[config.mk]
export PLATFORM = ihp-sg13g2
export DESIGN_NAME = mac_bank_reader
export DESIGN_NICKNAME = d
export VERILOG_FILES = /design/src/rtl/corr_pkg.sv /design/src/rtl/corr_sync_fifo.sv /design/src/rtl/mac_bank_reader.sv
export SDC_FILE = /design/constraint.sdc
export NUM_CORES = 1
export LEC_CHECK = 0
export BUFFER_PORTS_ARGS = -buffer_cell sg13g2_buf_2
export CORE_ASPECT_RATIO = 0.7
export CORE_UTILIZATION = 53
export CTS_CLUSTER_DIAMETER = 200
export DETAILED_ROUTE_END_ITERATION = 10
export MAX_ROUTING_LAYER = Metal4
export PLACE_DENSITY = 0.78
export SYNTH_ARGS = -nofsm -noshare
export SYNTH_HDL_FRONTEND = slang
export SYNTH_SLANG_ARGS = --single-unit
export TNS_END_PERCENT = 1
[constraint.sdc]
create_clock -name clk -period 4.5 [get_ports clk]
set_input_delay 0 -clock clk [delete_from_list [all_inputs] [get_ports clk]]
set_output_delay 0 -clock clk [all_outputs]
set_load 0.01 [all_outputs]
[src/rtl/corr_pkg.sv]
// corr_pkg: constants and types shared by the correlator readout logic.
//   CORR_AW / CORR_DW : default bank address / accumulator widths (same as the macRam banks)
//   rd_state_e        : readout sequencer state encoding
package corr_pkg;

  localparam int CORR_AW = 7;
  localparam int CORR_DW = 32;

  typedef enum logic [2:0] {
    RD_IDLE    = 3'd0,
    RD_FREEZE  = 3'd1,
    RD_ENTER   = 3'd2,
    RD_STREAM  = 3'd3,
    RD_DRAIN   = 3'd4,
    RD_RELEASE = 3'd5,
    RD_CLEAR   = 3'd6,
    RD_DONE    = 3'd7
  } rd_state_e;

endpackage

[src/rtl/corr_sync_fifo.sv]
// corr_sync_fifo: small synchronous show-ahead FIFO holding readout words.
//   clk, rst       : clock, asynchronous active-high reset
//   wr_en_i/data_i : push one word (caller guarantees space)
//   rd_en_i        : pop the head word (caller guarantees non-empty)
//   rd_data_o      : head word, valid while empty_o=0
//   count_o        : number of stored words
//   empty_o        : no words stored
module corr_sync_fifo #(
  parameter  int W     = 40,
  parameter  int DEPTH = 4,
  localparam int PW    = $clog2(DEPTH)
) (
  input  logic          clk,
  input  logic          rst,
  input  logic          wr_en_i,
  input  logic [W-1:0]  wr_data_i,
  input  logic          rd_en_i,
  output logic [W-1:0]  rd_data_o,
  output logic [PW:0]   count_o,
  output logic          empty_o
);

  logic [W-1:0]  mem_q [DEPTH];
  logic [PW-1:0] wr_ptr_q;
  logic [PW-1:0] rd_ptr_q;
  logic [PW:0]   count_q;

  // Storage, pointers and occupancy; pointers wrap naturally since DEPTH is a power of 2.
  always_ff @(posedge clk or posedge rst) begin
    if (rst) begin
      for (int i = 0; i < DEPTH; i++) mem_q[i] <= '0;
      wr_ptr_q <= '0;
      rd_ptr_q <= '0;
      count_q  <= '0;
    end else begin
      if (wr_en_i) begin
        mem_q[wr_ptr_q] <= wr_data_i;
        wr_ptr_q        <= wr_ptr_q + {{(PW-1){1'b0}}, 1'b1};
      end
      if (rd_en_i) begin
        rd_ptr_q <= rd_ptr_q + {{(PW-1){1'b0}}, 1'b1};
      end
      case ({wr_en_i, rd_en_i})
        2'b10:   count_q <= count_q + {{PW{1'b0}}, 1'b1};
        2'b01:   count_q <= count_q - {{PW{1'b0}}, 1'b1};
        default: count_q <= count_q;
      endcase
    end
  end

  assign rd_data_o = mem_q[rd_ptr_q];
  assign count_o   = count_q;
  assign empty_o   = (count_q == {(PW+1){1'b0}});

endmodule

[src/rtl/mac_bank_reader.sv]
// mac_bank_reader: readout sequencer for one RAM-based MAC bank.
// On start it freezes sampling, waits for any in-flight MAC sweep, reads every
// bank word in ascending order and streams it with its lag index over valid/ready,
// then optionally clears the bank.
//   clk, rst          : clock, asynchronous active-high reset
//   start             : one-cycle dump request (ignored while busy)
//   busy, done        : sequence active / one-cycle completion pulse
//   freeze            : tells the sampler to suppress bank sin
//   read, rAddr, rData: bank read port (rData arrives RD_LAT cycles after rAddr)
//   clr               : one-cycle bank clear request
//   m_data/m_idx/m_last/m_valid/m_ready : output stream
module mac_bank_reader
  import corr_pkg::*;
#(
  parameter int AW         = CORR_AW,
  parameter int DW         = CORR_DW,
  parameter int RD_LAT     = 2,
  parameter int GUARD      = 2**AW + 2,
  parameter int CLR_AFTER  = 1,
  parameter int FIFO_DEPTH = 4
) (
  input  logic          clk,
  input  logic          rst,
  input  logic          start,
  output logic          busy,
  output logic          done,
  output logic          freeze,
  output logic          read,
  output logic [AW-1:0] rAddr,
  input  logic [DW-1:0] rData,
  output logic          clr,
  output logic [DW-1:0] m_data,
  output logic [AW-1:0] m_idx,
  output logic          m_last,
  output logic          m_valid,
  input  logic          m_ready
);

  localparam int FW    = DW + AW + 1;
  localparam int CW    = $clog2(FIFO_DEPTH) + 1;
  localparam int CNT_W = (GUARD > 2**AW + 2) ? $clog2(GUARD) + 1 : AW + 2;
  localparam logic [AW:0]   ALL_ISSUED = {1'b1, {AW{1'b0}}};
  localparam logic [AW-1:0] LAST_IDX   = {AW{1'b1}};

  rd_state_e      state_q;
  logic [CNT_W-1:0] cnt_q;
  logic [AW:0]    issue_q;      // next address to issue; MSB set once all are issued
  logic           issue_v_q;    // rAddr carries a fresh address this cycle
  logic [RD_LAT-1:0] pipe_v_q;
  logic [AW-1:0]  pipe_idx_q [RD_LAT];

  logic           fifo_wr_s;
  logic           fifo_rd_s;
  logic [FW-1:0]  fifo_din_s;
  logic [FW-1:0]  fifo_dout_s;
  logic [CW-1:0]  fifo_cnt_s;
  logic           fifo_empty_s;
  logic           issue_ok_s;
  logic           pipe_empty_s;
  int             occ_s;

  // Credit check: every word already issued or stored must have a FIFO slot reserved.
  // The word popped this cycle frees its slot now, which keeps 1 word/cycle throughput.
  always_comb begin
    occ_s = int'(fifo_cnt_s) + int'(issue_v_q) - int'(fifo_rd_s);
    for (int i = 0; i < RD_LAT; i++) occ_s = occ_s + int'(pipe_v_q[i]);
    issue_ok_s   = (issue_q != ALL_ISSUED) && (occ_s < FIFO_DEPTH);
    pipe_empty_s = !issue_v_q && (pipe_v_q == {RD_LAT{1'b0}});
  end

  assign fifo_wr_s  = pipe_v_q[RD_LAT-1];
  assign fifo_din_s = {(pipe_idx_q[RD_LAT-1] == LAST_IDX), pipe_idx_q[RD_LAT-1], rData};
  assign fifo_rd_s  = !fifo_empty_s && (!m_valid || m_ready);

  // Sequencer FSM with registered control outputs and address issue.
  always_ff @(posedge clk or posedge rst) begin
    if (rst) begin
      state_q   <= RD_IDLE;
      busy      <= 1'b0;
      done      <= 1'b0;
      freeze    <= 1'b0;
      read      <= 1'b0;
      clr       <= 1'b0;
      rAddr     <= '0;
      cnt_q     <= '0;
      issue_q   <= '0;
      issue_v_q <= 1'b0;
    end else begin
      done      <= 1'b0;
      clr       <= 1'b0;
      issue_v_q <= 1'b0;
      case (state_q)
        RD_IDLE: begin
          if (start) begin
            state_q <= RD_FREEZE;
            busy    <= 1'b1;
            freeze  <= 1'b1;
            cnt_q   <= CNT_W'(GUARD - 1);
            issue_q <= '0;
          end
        end
        RD_FREEZE: begin
          if (cnt_q == {CNT_W{1'b0}}) begin
            state_q <= RD_ENTER;
            read    <= 1'b1;
          end else begin
            cnt_q <= cnt_q - {{(CNT_W-1){1'b0}}, 1'b1};
          end
        end
        RD_ENTER, RD_STREAM: begin
          // Address for the next cycle is registered here, so address 0 appears
          // on rAddr in the first STREAM cycle, when the bank is in read state.
          if (issue_ok_s) begin
            issue_v_q <= 1'b1;
            rAddr     <= issue_q[AW-1:0];
            issue_q   <= issue_q + {{AW{1'b0}}, 1'b1};
          end
          if (state_q == RD_ENTER) begin
            state_q <= RD_STREAM;
          end else if (issue_q == ALL_ISSUED) begin
            state_q <= RD_DRAIN;
          end
        end
        RD_DRAIN: begin
          if (fifo_empty_s && pipe_empty_s && !m_valid) begin
            state_q <= RD_RELEASE;
            read    <= 1'b0;
          end
        end
        RD_RELEASE: begin
          if (CLR_AFTER != 0) begin
            state_q <= RD_CLEAR;
            clr     <= 1'b1;
            cnt_q   <= CNT_W'(2**AW + 1);
          end else begin
            state_q <= RD_DONE;
            done    <= 1'b1;
          end
        end
        RD_CLEAR: begin
          if (cnt_q == {CNT_W{1'b0}}) begin
            state_q <= RD_DONE;
            done    <= 1'b1;
          end else begin
            cnt_q <= cnt_q - {{(CNT_W-1){1'b0}}, 1'b1};
          end
        end
        RD_DONE: begin
          state_q <= RD_IDLE;
          busy    <= 1'b0;
          freeze  <= 1'b0;
        end
        default: begin
          state_q <= RD_IDLE;
          busy    <= 1'b0;
          freeze  <= 1'b0;
          read    <= 1'b0;
        end
      endcase
    end
  end

  // Read-latency pipe: marks which cycle's rData belongs to an issued address.
  always_ff @(posedge clk or posedge rst) begin
    if (rst) begin
      pipe_v_q <= '0;
      for (int i = 0; i < RD_LAT; i++) pipe_idx_q[i] <= '0;
    end else begin
      pipe_v_q[0]   <= issue_v_q;
      pipe_idx_q[0] <= rAddr;
      for (int i = 1; i < RD_LAT; i++) begin
        pipe_v_q[i]   <= pipe_v_q[i-1];
        pipe_idx_q[i] <= pipe_idx_q[i-1];
      end
    end
  end

  corr_sync_fifo #(
    .W     (FW),
    .DEPTH (FIFO_DEPTH)
  ) u_fifo (
    .clk       (clk),
    .rst       (rst),
    .wr_en_i   (fifo_wr_s),
    .wr_data_i (fifo_din_s),
    .rd_en_i   (fifo_rd_s),
    .rd_data_o (fifo_dout_s),
    .count_o   (fifo_cnt_s),
    .empty_o   (fifo_empty_s)
  );

  // Registered stream stage: holds its word until accepted, reloads from the FIFO head.
  always_ff @(posedge clk or posedge rst) begin
    if (rst) begin
      m_valid <= 1'b0;
      m_data  <= '0;
      m_idx   <= '0;
      m_last  <= 1'b0;
    end else if (fifo_rd_s) begin
      m_valid                  <= 1'b1;
      {m_last, m_idx, m_data}  <= fifo_dout_s;
    end else if (m_ready) begin
      m_valid <= 1'b0;
    end
  end

endmodule

Word-level counts from Yosys, hierarchy flattened
Index checks and enable logic that the tools add are counted.

Add/subtract/negate cells: 10. $lt $le $gt $ge: 4. Equal/unequal tests: 19. Multiplexer cells: 32. Bitwise gates (word level): 2. Reduce and logical (&&, ||, !) cells: 28.

Operators with widths (number): 160-bit bitwise mux (1); 40-bit 2-to-1 mux (3); 40-bit binary-select mux with 2-bit select (1); 40-bit demux with 2-bit select (1); 9-bit case mux with 3 select lines (1); 3-bit case mux with 7 select lines (1); 3-bit 2-to-1 mux (6); 9-bit 2-to-1 mux (2); 8-bit 2-to-1 mux (2); 8-bit case mux with 2 select lines (1); 3-bit == test (second input constant) (4); 2-bit inequality test (second input constant) (6); 1-bit 2-to-1 mux (10); 2-bit nonzero test (5); 9-bit logical NOT (1); 3-bit AND reduction (3); 9-bit by 1-bit subtractor with 9-bit output (second input constant) (1); 8-bit by 1-bit adder with 8-bit output (second input constant) (1); 8-bit == test (second input constant) (1); 8-bit inequality test (second input constant) (1); 6-bit by 2-bit adder with 7-bit output (1); 7-bit == test (second input constant) (1); 7-bit by 4-bit < comparator with 1-bit output (second input constant) (1); 5-bit by 2-bit adder with 6-bit output (1); other kinds (24) (39).

Bits in registers: 256. Input port bits: 36. Logic and storage cells: 118.

Logic depth before layout (Yosys ltp)
Gate-level depths: netlist (run 1).

Depth after elaboration: 10. Depth in mapped cells: 9.

Cells and area by module
A second synthesis (run 1) with hierarchy kept.

Cell total of the unflattened synthesis: 744. Area, all modules: 20257.7 um^2.

Modules (own cells, without submodules): corr_sync_fifo (times used 1, cells each 420, area each 13350.3 um^2); mac_bank_reader (times used 1, cells each 324, area each 6907.3 um^2).

Worst setup path before layout (run 1)
OpenSTA, ideal clock, no wires.

Kind: register to register. Start: register u_fifo.count_q[0] (netlist: u_fifo.count_o[0]). End: register rAddr[0]. Library setup time: 0.122 ns. Data arrival time: 1.130 ns. Path slack: 3.248 ns. Cell stages (with the launch flop): 9. Buffers on the path: 3. Clock period less this slack: 1.252 ns. Path through: dfrbpq_1 buf_1 nor4_1 nor3_1 a221oi_1 or2_1 buf_4 buf_16 mux2_1.

Word-level cells in the longest chain between the ends: 9. Elaborated cells on any way between the ends: 10.

Ends and longest elaborated chain: start, declared (line corr_sync_fifo.sv:26) `logic [PW:0] count_q;`; start signal, assigned (line corr_sync_fifo.sv:44) `2'b10: count_q <= count_q + {{PW{1'b0}}, 1'b1};`; start signal, assigned (line corr_sync_fifo.sv:45) `2'b01: count_q <= count_q - {{PW{1'b0}}, 1'b1};`; start signal, assigned (line corr_sync_fifo.sv:46) `default: count_q <= count_q;`; parallel branches: the longest is 3 deep, another holds 3-bit by 1-bit adder with 4-bit output; 4-bit by 1-bit subtractor with 5-bit output (*) (line mac_bank_reader.sv:65) `occ_s = int'(fifo_cnt_s) + int'(issue_v_q) - int'(fifo_rd_s);`; 5-bit by 2-bit adder with 6-bit output (*) (line mac_bank_reader.sv:66) `for (int i = 0; i < RD_LAT; i++) occ_s = occ_s + int'(pipe_v_q[i]);`; 6-bit by 2-bit adder with 7-bit output (*) (line mac_bank_reader.sv:66); 7-bit by 4-bit < comparator with 1-bit output (*) (line mac_bank_reader.sv:67) `issue_ok_s = (issue_q != ALL_ISSUED) && (occ_s < FIFO_DEPTH);`; 1-bit logical AND (*) (line mac_bank_reader.sv:67); 2-bit AND reduction (no source line) (*); end signal, assigned (line mac_bank_reader.sv:115) `rAddr <= issue_q[AW-1:0];`; end, declared (line mac_bank_reader.sv:29) `output logic [AW-1:0] rAddr,`.

Mark *: on every way between the ends. A chain may end at the register's enable or synchronous reset.

==> results.json, run 1 <==
{
  "maxSlewHeadroom": 0.774,
  "yosysMostFrequentCell": "dfrbpq_1",
  "hpwl_mm": 23.8,
  "diodes": 0,
  "wl_metal3_mm": 14.6,
  "yosys_warnings": 1,
  "gp_congestion": 0.615,
  "cts_htree_levels": 3,
  "die_h_um": 197,
  "row_count": 42,
  "globalRoute.totalOverflow": 0,
  "reg2reg_to": "m_data[18]$_DFFE_PP0P_",
  "synth_nets": 769,
  "drv_fanout": 0,
  "syn_to_final_growth_pct": 16.0,
  "wl_metal2_mm": 17.6,
  "synth_top_area_frac": 0.628,
  "p_sw_frac": 0.209,
  "crit_type": "input port to async pin",
  "netlist_top_cells_count": "dfrbpq_1 (256), mux2_1 (210), buf_1 (41), mux4_1 (40), o21ai_1 (23)",
  "synth_cell_types": 34,
  "min_period_over_period": 0.399,
  "p_per_area_mw_per_mm2": 377,
  "cp.depth": 9,
  "cts_buffers": 41,
  "drt_wl_total_mm": 32.4,
  "r2r_slack_ns": 2.72,
  "clkLatencyLatePin_ns": 0.29,
  "end_kind": "async pin",
  "synth_top_cell_by_area": "dfrbpq_1",
  "fin_skew_ns": 0.00319,
  "synth.cell_area_mm2": 0.0200,
  "nets": 970,
  "crit_end": "u_fifo.mem_q[60]$_DFFE_PP0P_",
  "die_area_mm2": 0.0527,
  "r2r_start": "u_fifo.rd_ptr_q[0]$_DFFE_PP0P_",
  "postCtsSetupBuffers": 0,
  "status": "finished clean",
  "p_seq_frac": 0.550,
  "hp-class": "input port to flop",
  "p_int_mw": 6.90,
  "grt_max_degree": 9,
  "setup_viol": 0,
  "crit_slowest_cell": "dlygate4sd3_1",
  "wl_per_cell_um": 34.8,
  "max_stage_delay_ns": 0.36,
  "final.min_clock_period_ns": 1.80,
  "path_cells": "dlygate4sd3_1 > buf_2 > inv_2 > buf_2 > buf_1 > buf_1 > buf_1 > buf_1 > buf_1",
  "top_layer": "Metal4",
  "holdBufCountCts": 34,
  "die_x_um": 267,
  "cap_violations": 0,
  "fmax_mhz": 556,
  "syn_inst": 733,
  "ctsResizeCount": 0,
  "pwr-share-comb": 0.243,
  "ios": 89,
  "start_kind": "input port",
  "clkTransAtPathRegs_ns": 0.02,
  "synth_area_leaders": "dfrbpq_1 (63%), mux2_1 (19%), mux4_1 (7.6%), buf_1 (1.5%), o21ai_1 (1.0%)",
  "grt_pass1_wl_mm": 51.4,
  "report.final.slew_viol_count": 0,
  "metal4_length_um": 242,
  "vias_per_cell": 6.92,
  "synth_compound_area_frac": 0.0234,
  "ant_nets": 0,
  "path_buf_inv": 9,
  "synth_xor_area_frac": 0.00727,
  "fin_tns_setup_ns": 0,
  "worstPathRequired_ns": 4.62,
  "hp-start": "start",
  "cts_root_buf": "buf_8",
  "rsz0062_at_grt": "false",
  "synth_mux_area_frac": 0.267,
  "placed_area_mm2": 0.0210,
  "place.port_buffers": 88,
  "final_cell_area_mm2": 0.0232,
  "synth-seq-cells": 256,
  "avgSynthCellArea_um2": 27.3,
  "clkSinkCount": 256,
  "drc": 0,
  "grt_pass1_vias": 7205,
  "p_leak_nw": 1050,
  "synth_comb_area_leader": "multiplexers",
  "taps": 0,
  "layout-drive-gt1-share": 0.145,
  "crit_fanout": 8,
  "vias": 6450,
  "p_sw_mw": 1.82,
  "fin_util": 0.631,
  "core_area_mm2": 0.0367,
  "antenna_found_initial": 0,
  "worst_slew_pin_slew_ns": 0.567,
  "ir_drop_mv": 3.37,
  "ys.flop_type": "dfrbpq_1",
  "hold_viol_final": 0,
  "cts_tree": "done",
  "critical_path.top_delay_family": "buffers and inverters",
  "start_util": 0.544,
  "yosysSeqAreaShare": 0.628,
  "dr.pass1.iters": 4,
  "drt_iter0_markers": 273,
  "critical_path.startpoint": "rst",
  "clockBufferDepth": 3,
  "p_clk_frac": 0.207,
  "r2r.worst_path.cells": 5,
  "grtUsageTotal": 0.112,
  "nFillCells": 1579,
  "synthSimpleGateAreaFrac": 0.0473,
  "cp.arrival_ns": 1.92,
  "crit_path_frequent_cell": "buf_1"
}
==> how the worst min path moves through the flow <==
| stage | to | slack, ns | cells past startpoint |
|---|---|---|---|
| after floorplan | u_fifo.mem_q[100]$_DFFE_PP0P_ | 0.13 | 1 |
| after global placement | fifo_din_s[32]$_DFF_PP0_ | 0.18 | 0 |
| after detailed placement | fifo_din_s[38]$_DFF_PP0_ | 0.18 | 0 |
| after CTS | freeze$_DFFE_PP0P_ | 0.05 | 5 |
| after global routing | freeze$_DFFE_PP0P_ | 0.07 | 5 |
| final | freeze$_DFFE_PP0P_ | 0.09 | 5 |
==> metrics by stage <==
step	power, mW	worst slack (ns)	hold WS [ns]	cells
after floorplan	6.41	2.10	0.129	733
after global placement	6.83	2.78	0.185	857
after detailed placement	6.93	2.74	0.184	857
after CTS	8.76	2.66	0.0466	932
after global routing	9.07	2.54	0.0703	932
final	8.72	2.70	0.0852	932
==> cell families (layout without fill, tap and decap cells) <==
| group | Yosys count | count (layout) |
|---|---|---|
| XOR/XNOR | 10 | 10 |
| AND/OR/NAND/NOR | 105 | 105 |
| flip-flops | 256 | 256 |
| AO/OA/AOI/OAI | 47 | 47 |
| multiplexers | 250 | 250 |
| buffers and inverters | 65 | 264 |
==> per-layer routing <==
| layer | up-vias | GRT usage |
|---|---|---|
| Metal1 | 3300 | - |
| Metal3 | 62 | 0.132 |
| Metal5 | - | - |
| Metal4 | 0 | 0 |
| Metal2 | 3088 | 0.198 |
==> placed cells by master (no fill, tap or decap), types with 2 or more instances in the layout <==
cell type	netlist	layout
buf_8	1	9
a21oi_1	13	13
nand3_1	14	14
nor2b_1	8	8
a21o_1	8	8
nand2_1	21	21
o21ai_1	23	23
and2_1	2	2
nand3b_1	4	4
inv_1	12	11
or2_1	4	4
xor2_1	3	3
dfrbpq_1	256	256
nor3_1	9	9
nor2_1	20	20
buf_2	6	89
mux4_1	40	40
or4_1	2	2
mux2_1	210	210
buf_16	1	32
nor4_1	6	6
a221oi_1	2	2
xnor2_1	7	7
nand2b_1	9	9
dlygate4sd3_1	0	34
buf_1	41	87
==> power groups by stage <==
stage	clock (mW)	sequential, mW	combinational, mW
2_1_floorplan	0	4.70	1.71
3_3_place_gp	0	4.78	2.05
3_5_place_dp	0	4.83	2.10
4_1_cts	1.82	4.81	2.13
5_1_grt	1.90	4.88	2.29
6_report	1.80	4.80	2.12
==> final cells by class <==
cell class / instances / area (um^2) / share of cell area
clock buffer: 41 / 1660 / 0.0718
sequential: 256 / 12500 / 0.541
timing repair buffer: 210 / 1990 / 0.0861
multi-input combinational: 412 / 6890 / 0.297
inverter: 13 / 78.0 / 0.00337
==> sequential cells by signal (all words and copies together) (netlist names), 7 cells and up <==
name          count
cnt_q             9
rAddr             7
u_fifo.mem_q    160
fifo_din_s        7
issue_q           8
m_idx             7
m_data           32
pipe_idx_q        7
==> worst min-delay path, delay by kind of cell <==
kind,cells,cell delay (ns)
buf+inv,1,0.06
compound gates,1,0.09
simple gates,3,0.18
Power figures use the tool's default switching activity.
==> run 2: changes to the inputs <==
- ABC_AREA: not set -> 1
- CORE_UTILIZATION: 53 -> 55
- PLACE_DENSITY: 0.78 -> 0.77
- clock period: 4.5 -> 1.8 ns (I/O delays scaled with it)
==> results.json, run 2 <==
{
  "status": "finished clean",
  "layout-drive-gt1-share": 0.104,
  "syn_to_final_growth_pct": 17.8,
  "synth_area_leaders": "dfrbpq_1 (61%), o21ai_1 (13%), nand2_1 (7.8%), mux2_1 (3.5%), inv_1 (3.2%)",
  "ant_nets": 0,
  "start_util": 0.560,
  "synth_top_cell_by_area": "dfrbpq_1",
  "drv_fanout": 0,
  "hold_viol_final": 0,
  "row_count": 42,
  "grt_pass1_vias": 9116,
  "worstPathRequired_ns": 1.96,
  "worst_slew_pin_slew_ns": 0.393,
  "place.port_buffers": 88,
  "cts_root_buf": "buf_8",
  "netlist_top_cells_count": "o21ai_1 (304), dfrbpq_1 (256), nand2_1 (221), inv_1 (121)",
  "synth_cell_types": 25,
  "wl_metal3_mm": 16.4,
  "rsz0062_at_grt": "false",
  "gp_congestion": 0.589,
  "max_stage_delay_ns": 0.22,
  "p_leak_nw": 950,
  "hpwl_mm": 26.0,
  "p_per_area_mw_per_mm2": 892,
  "crit_fanout": 8,
  "fmax_mhz": 652,
  "nets": 1484,
  "clkSinkCount": 256,
  "start_kind": "flop",
  "end_kind": "flop",
  "synth-seq-cells": 256,
  "synth_top_area_frac": 0.613,
  "critical_path.top_delay_family": "simple AND/OR/NAND/NOR gates",
  "grt_pass1_wl_mm": 57.5,
  "metal4_length_um": 528,
  "cp.arrival_ns": 1.69,
  "ir_drop_mv": 14.9,
  "drt_iter0_markers": 564,
  "final.min_clock_period_ns": 1.53,
  "taps": 0,
  "report.final.slew_viol_count": 0,
  "final_common_cell": "o21ai_1",
  "crit_type": "flop to flop",
  "globalRoute.totalOverflow": 0,
  "cts_buffers": 41,
  "grtUsageTotal": 0.123,
  "path_buf_inv": 1,
  "synth.cell_area_mm2": 0.0205,
  "yosysSeqAreaShare": 0.613,
  "grt_max_degree": 9,
  "clockBufferDepth": 3,
  "fin_util": 0.660,
  "synth_nets": 1233,
  "vias": 8870,
  "largest-register": "u_fifo.mem_q",
  "cts_tree": "done",
  "cap_violations": 0,
  "postCtsSetupBuffers": 0,
  "wl_per_cell_um": 24.5,
  "ys.flop_type": "dfrbpq_1",
  "drt_wl_total_mm": 35.4,
  "cts_htree_levels": 3,
  "yosys_warnings": 1,
  "antenna_found_initial": 0,
  "clkTransAtPathRegs_ns": 0.02,
  "die_h_um": 196,
  "hp-class": "input port to flop",
  "fin_tns_setup_ns": 0,
  "reg_top3": "u_fifo.mem_q x160, m_data x32, cnt_q x9",
  "die_x_um": 265,
  "largest_register_ffs": 160,
  "setup_viol": 0,
  "maxSlewHeadroom": 0.843,
  "vias_per_cell": 6.13,
  "yosysMostFrequentCell": "o21ai_1",
  "die_area_mm2": 0.0521,
  "wl_metal2_mm": 18.4,
  "crit_path_frequent_cell": "nand2_1",
  "core_area_mm2": 0.0365,
  "diodes": 0,
  "syn_inst": 1197,
  "dr.pass1.iters": 4,
  "avgSynthCellArea_um2": 17.1,
  "path_cells": "nor2_1 > nand2_1 > nand3_1 > a21oi_1 > xor2_1 > nand2_1 > nand2_1 > buf_1 > nand3_1 > nand2_1",
  "mostFrequentLayoutCells": "o21ai_1 (304), dfrbpq_1 (256), nand2_1 (221), buf_1 (151), inv_1 (120)",
  "crit_slowest_cell": "dfrbpq_1",
  "drc": 0,
  "ios": 89,
  "ctsResizeCount": 0,
  "clkLatencyLatePin_ns": 0.28,
  "fin_skew_ns": 0.00713,
  "min_period_over_period": 0.852
}
==> run 2: final cells by class <==
| class | instances | area, um^2 |
|---|---|---|
| fill | 1713 | 12400 |
| inverter | 124 | 686 |
| timing repair buffer | 282 | 2540 |
| clock buffer | 41 | 1660 |
| sequential | 256 | 12500 |
| multi-input combinational | 743 | 6660 |
==> run 2: cells by family (layout without fill, tap and decap cells) <==
kind of cell           Yosys count  in the layout  share of synthesized area
AO/OA/AOI/OAI                  354            354                      0.157
XOR/XNOR                         9              9                    0.00639
buffers and inverters          198            447                     0.0614
flip-flops                     256            256                      0.613
multiplexers                    40             40                     0.0355
AND/OR/NAND/NOR                340            340                      0.126
==> run 2: power breakdown <==
| group | total [mW] | switching, mW | internal (mW) |
|---|---|---|---|
| logic | 5.26 | 3.11 | 2.15 |
| registers | 11.7 | 0.800 | 10.9 |
| clock network | 4.52 | 1.57 | 2.95 |
| total | 21.5 | 5.48 | 16.0 |
==> run 2: worst register-to-register path: cells and delay by family, from the launching register on <==
kind	cells	stage delay, ns
AND/OR/NAND/NOR	7	0.68
flip-flops	1	0.22
buffers and inverters	1	0.20
XOR/XNOR	1	0.14
AO/OA/AOI/OAI	1	0.16
==> run 2: layer usage <==
metal | vias to the layer above | GRT usage | part of all wire
Metal5 | - | - | 0
Metal4 | 0 | 0.000164 | 0.015
Metal3 | 138 | 0.151 | 0.46
Metal2 | 4109 | 0.211 | 0.52
Metal1 | 4623 | - | -
==> run 2: metrics by stage <==
stage	instance area, um^2	setup WS (ns)	power [mW]	hold WS (ns)	instances
3_5_place_dp	21900	0.305	16.9	0.184	1372
2_1_floorplan	20500	0.468	15.2	0.152	1197
6_report	24100	0.267	21.5	0.0142	1446
5_1_grt	24100	0.0949	22.6	0.0123	1446
4_1_cts	24100	0.294	21.5	0.00701	1446
3_3_place_gp	21900	0.427	16.7	0.184	1372
==> run 2: repair_timing <==
action,in CTS,in global routing
setup endpoints to repair,0,0
hold buffers,33,0
hold endpoints to repair,129,0
==> run 2: path summary, 6_finish.rpt <==
path                       cells after the start                            end                          start  slack, ns
min in group asynchronous                      3       fifo_din_s[35]$_DFF_PP0_                            rst       0.08
hold / removal                                 4            m_valid$_DFFE_PP0P_                        m_ready       0.01
max in group asynchronous                      5  u_fifo.mem_q[141]$_DFFE_PP0P_                            rst       1.15
setup / recovery                              10         issue_q[4]$_DFFE_PP0P_  u_fifo.count_o[0]$_DFFE_PP0P_       0.27
hold reg to reg                                0       fifo_din_s[33]$_DFF_PP0_        pipe_idx_q[8]$_DFF_PP0_       0.19
setup reg to reg                              10         issue_q[4]$_DFFE_PP0P_  u_fifo.count_o[0]$_DFFE_PP0P_       0.27
==> run 3: changes to the inputs <==
- CELL_PAD_IN_SITES_DETAIL_PLACEMENT: not set -> 0
- CELL_PAD_IN_SITES_GLOBAL_PLACEMENT: not set -> 1
- CORE_UTILIZATION: 55 -> 48
- PLACE_DENSITY: 0.77 -> 0.82
- clock period: 1.8 -> 1.5 ns (I/O delays scaled with it)
==> results.json, run 3 (same netlist as run 2, synthesis figures left out) <==
{
  "max_stage_delay_ns": 0.24,
  "power_mw": 26.0,
  "syn_to_final_growth_pct": 18.7,
  "die_h_um": 208,
  "start_util": 0.488,
  "ios": 89,
  "vias": 8787,
  "grt_pass1_vias": 9145,
  "hpwl_mm": 26.9,
  "worstPathRequired_ns": 1.67,
  "min_period_over_period": 0.944,
  "clkTransAtPathRegs_ns": 0.02,
  "ant_nets": 0,
  "grtUsageTotal": 0.114,
  "core_area_mm2": 0.0419,
  "reg_top3": "u_fifo.mem_q x160, m_data x32, cnt_q x9",
  "grt_max_degree": 9,
  "nFillCells": 2199,
  "critical_path.top_delay_family": "simple AND/OR/NAND/NOR gates",
  "cts_htree_levels": 3,
  "die_area_mm2": 0.0585,
  "taps": 0,
  "path_buf_inv": 1,
  "die_x_um": 282,
  "drv_fanout": 0,
  "largest-register": "u_fifo.mem_q",
  "largest_register_ffs": 160,
  "final_cell_area_mm2": 0.0243,
  "crit_path_frequent_cell": "nand2_1",
  "end_kind": "flop",
  "final_cells": 1455,
  "antenna_found_initial": 0,
  "setup_viol": 0,
  "cp.arrival_ns": 1.59,
  "globalRoute.totalOverflow": 0,
  "worst_slack_ns": 0.0847,
  "dr.pass1.iters": 4,
  "vias_per_cell": 6.04,
  "p_per_area_mw_per_mm2": 1070,
  "gp_congestion": 0.608,
  "cts_root_buf": "buf_8",
  "clockBufferDepth": 3,
  "ir_drop_mv": 13.2,
  "crit_fanout": 7,
  "fmax_mhz": 707,
  "grt_pass1_wl_mm": 58.0,
  "cts_tree": "done",
  "layout-drive-gt1-share": 0.124,
  "drt_wl_total_mm": 36.4,
  "drc": 0,
  "crit_slowest_cell": "dfrbpq_1",
  "final_common_cell": "o21ai_1",
  "r2r.worst_path.cells": 11,
  "nets": 1493,
  "row_count": 45,
  "worst_slew_pin_slew_ns": 0.308,
  "reg2reg_to": "issue_q[0]$_DFFE_PP0P_",
  "drt_iter0_markers": 356,
  "r2r_start": "u_fifo.count_o[0]$_DFFE_PP0P_",
  "path_cells": "nor2_2 > nand2_1 > nand3_1 > nand2_1 > nand2_1 > xor2_1 > nand2_1 > nand2_2 > buf_1 > nor2_1 > nand2b_1",
  "clkSinkCount": 256,
  "fin_skew_ns": 0.0103,
  "start_kind": "flop",
  "rsz0062_at_grt": "true",
  "cts_buffers": 41,
  "cap_violations": 0,
  "p_leak_nw": 1260,
  "hp-class": "input port to async pin",
  "status": "finished clean",
  "r2r_slack_ns": 0.08,
  "maxSlewHeadroom": 0.877,
  "placed_area_mm2": 0.0220,
  "hold_viol_final": 0,
  "clkLatencyLatePin_ns": 0.29,
  "preCtsSetupSlack_ns": 0.0201,
  "mostFrequentLayoutCells": "o21ai_1 (304), dfrbpq_1 (256), nand2_1 (220), buf_1 (133), inv_1 (120)",
  "dp_cells": 1377,
  "report.final.slew_viol_count": 0,
  "crit_type": "flop to flop",
  "final.min_clock_period_ns": 1.42,
  "place.port_buffers": 88,
  "diodes": 0,
  "wl_per_cell_um": 25.0
}
run 3: layer usage:
layer	vias up	track usage	wire length, um
Metal5	-	-	0
Metal4	0	0.000228	347
Metal3	82	0.142	17300
Metal2	4061	0.190	18700
Metal1	4644	-	-
run 3: per-stage QoR:
stage	util	hold slack, ns	TNS, ns
floorplan	-	0.152	0
global placement	0.526	0.186	0
detailed placement	0.526	0.185	0
CTS	0.579	0.122	0
global route	0.580	0.127	-0.185
finish	0.580	0.127	0
run 3: area by class of cell:
type	count	area, um^2	area share
multi-input combinational	743	6680	0.275
inverter	124	686	0.0282
sequential	256	12500	0.516
clock buffer	41	1660	0.0685
timing repair buffer	291	2720	0.112
run 3: power breakdown:
part / switching [mW] / internal (mW)
registers: 0.953 / 13.1
clock network: 1.92 / 3.54
logic: 3.77 / 2.73
run 3: worst register-to-register path: stages, from the launching register on:
cell and delay [ns]:
dfrbpq_1 0.24, nor2_2 0.09, nand2_1 0.07, nand3_1 0.16, nand2_1 0.07, nand2_1 0.11, xor2_1 0.13, nand2_1 0.06
nand2_2 0.12, buf_1 0.11, nor2_1 0.07, nand2b_1 0.08
run 3: timing repair:
item,4_1_cts,5_1_grt
setup buffers,0,3
hold endpoints to repair,130,0
cloned,0,0
pin swaps,0,3
gates resized for setup,1,7
hold buffers,34,0
setup endpoints to repair,2,27
run 3: worst max-delay path by stage:
stage | start | endpoint | slack, ns | cells past startpoint
2_1_floorplan | rst | clr$_DFF_PP0_ | 0.17 | 1
3_3_place_gp | cnt_q[0]$_DFFE_PP0P_ | cnt_q[3]$_DFFE_PP0P_ | 0.15 | 12
3_5_place_dp | u_fifo.count_o[0]$_DFFE_PP0P_ | rAddr[4]$_DFFE_PP0P_ | 0.02 | 10
4_1_cts | u_fifo.count_o[0]$_DFFE_PP0P_ | rAddr[4]$_DFFE_PP0P_ | 0.05 | 10
5_1_grt | cnt_q[0]$_DFFE_PP0P_ | cnt_q[5]$_DFFE_PP0P_ | -0.04 | 12
6_report | u_fifo.count_o[0]$_DFFE_PP0P_ | issue_q[0]$_DFFE_PP0P_ | 0.08 | 11
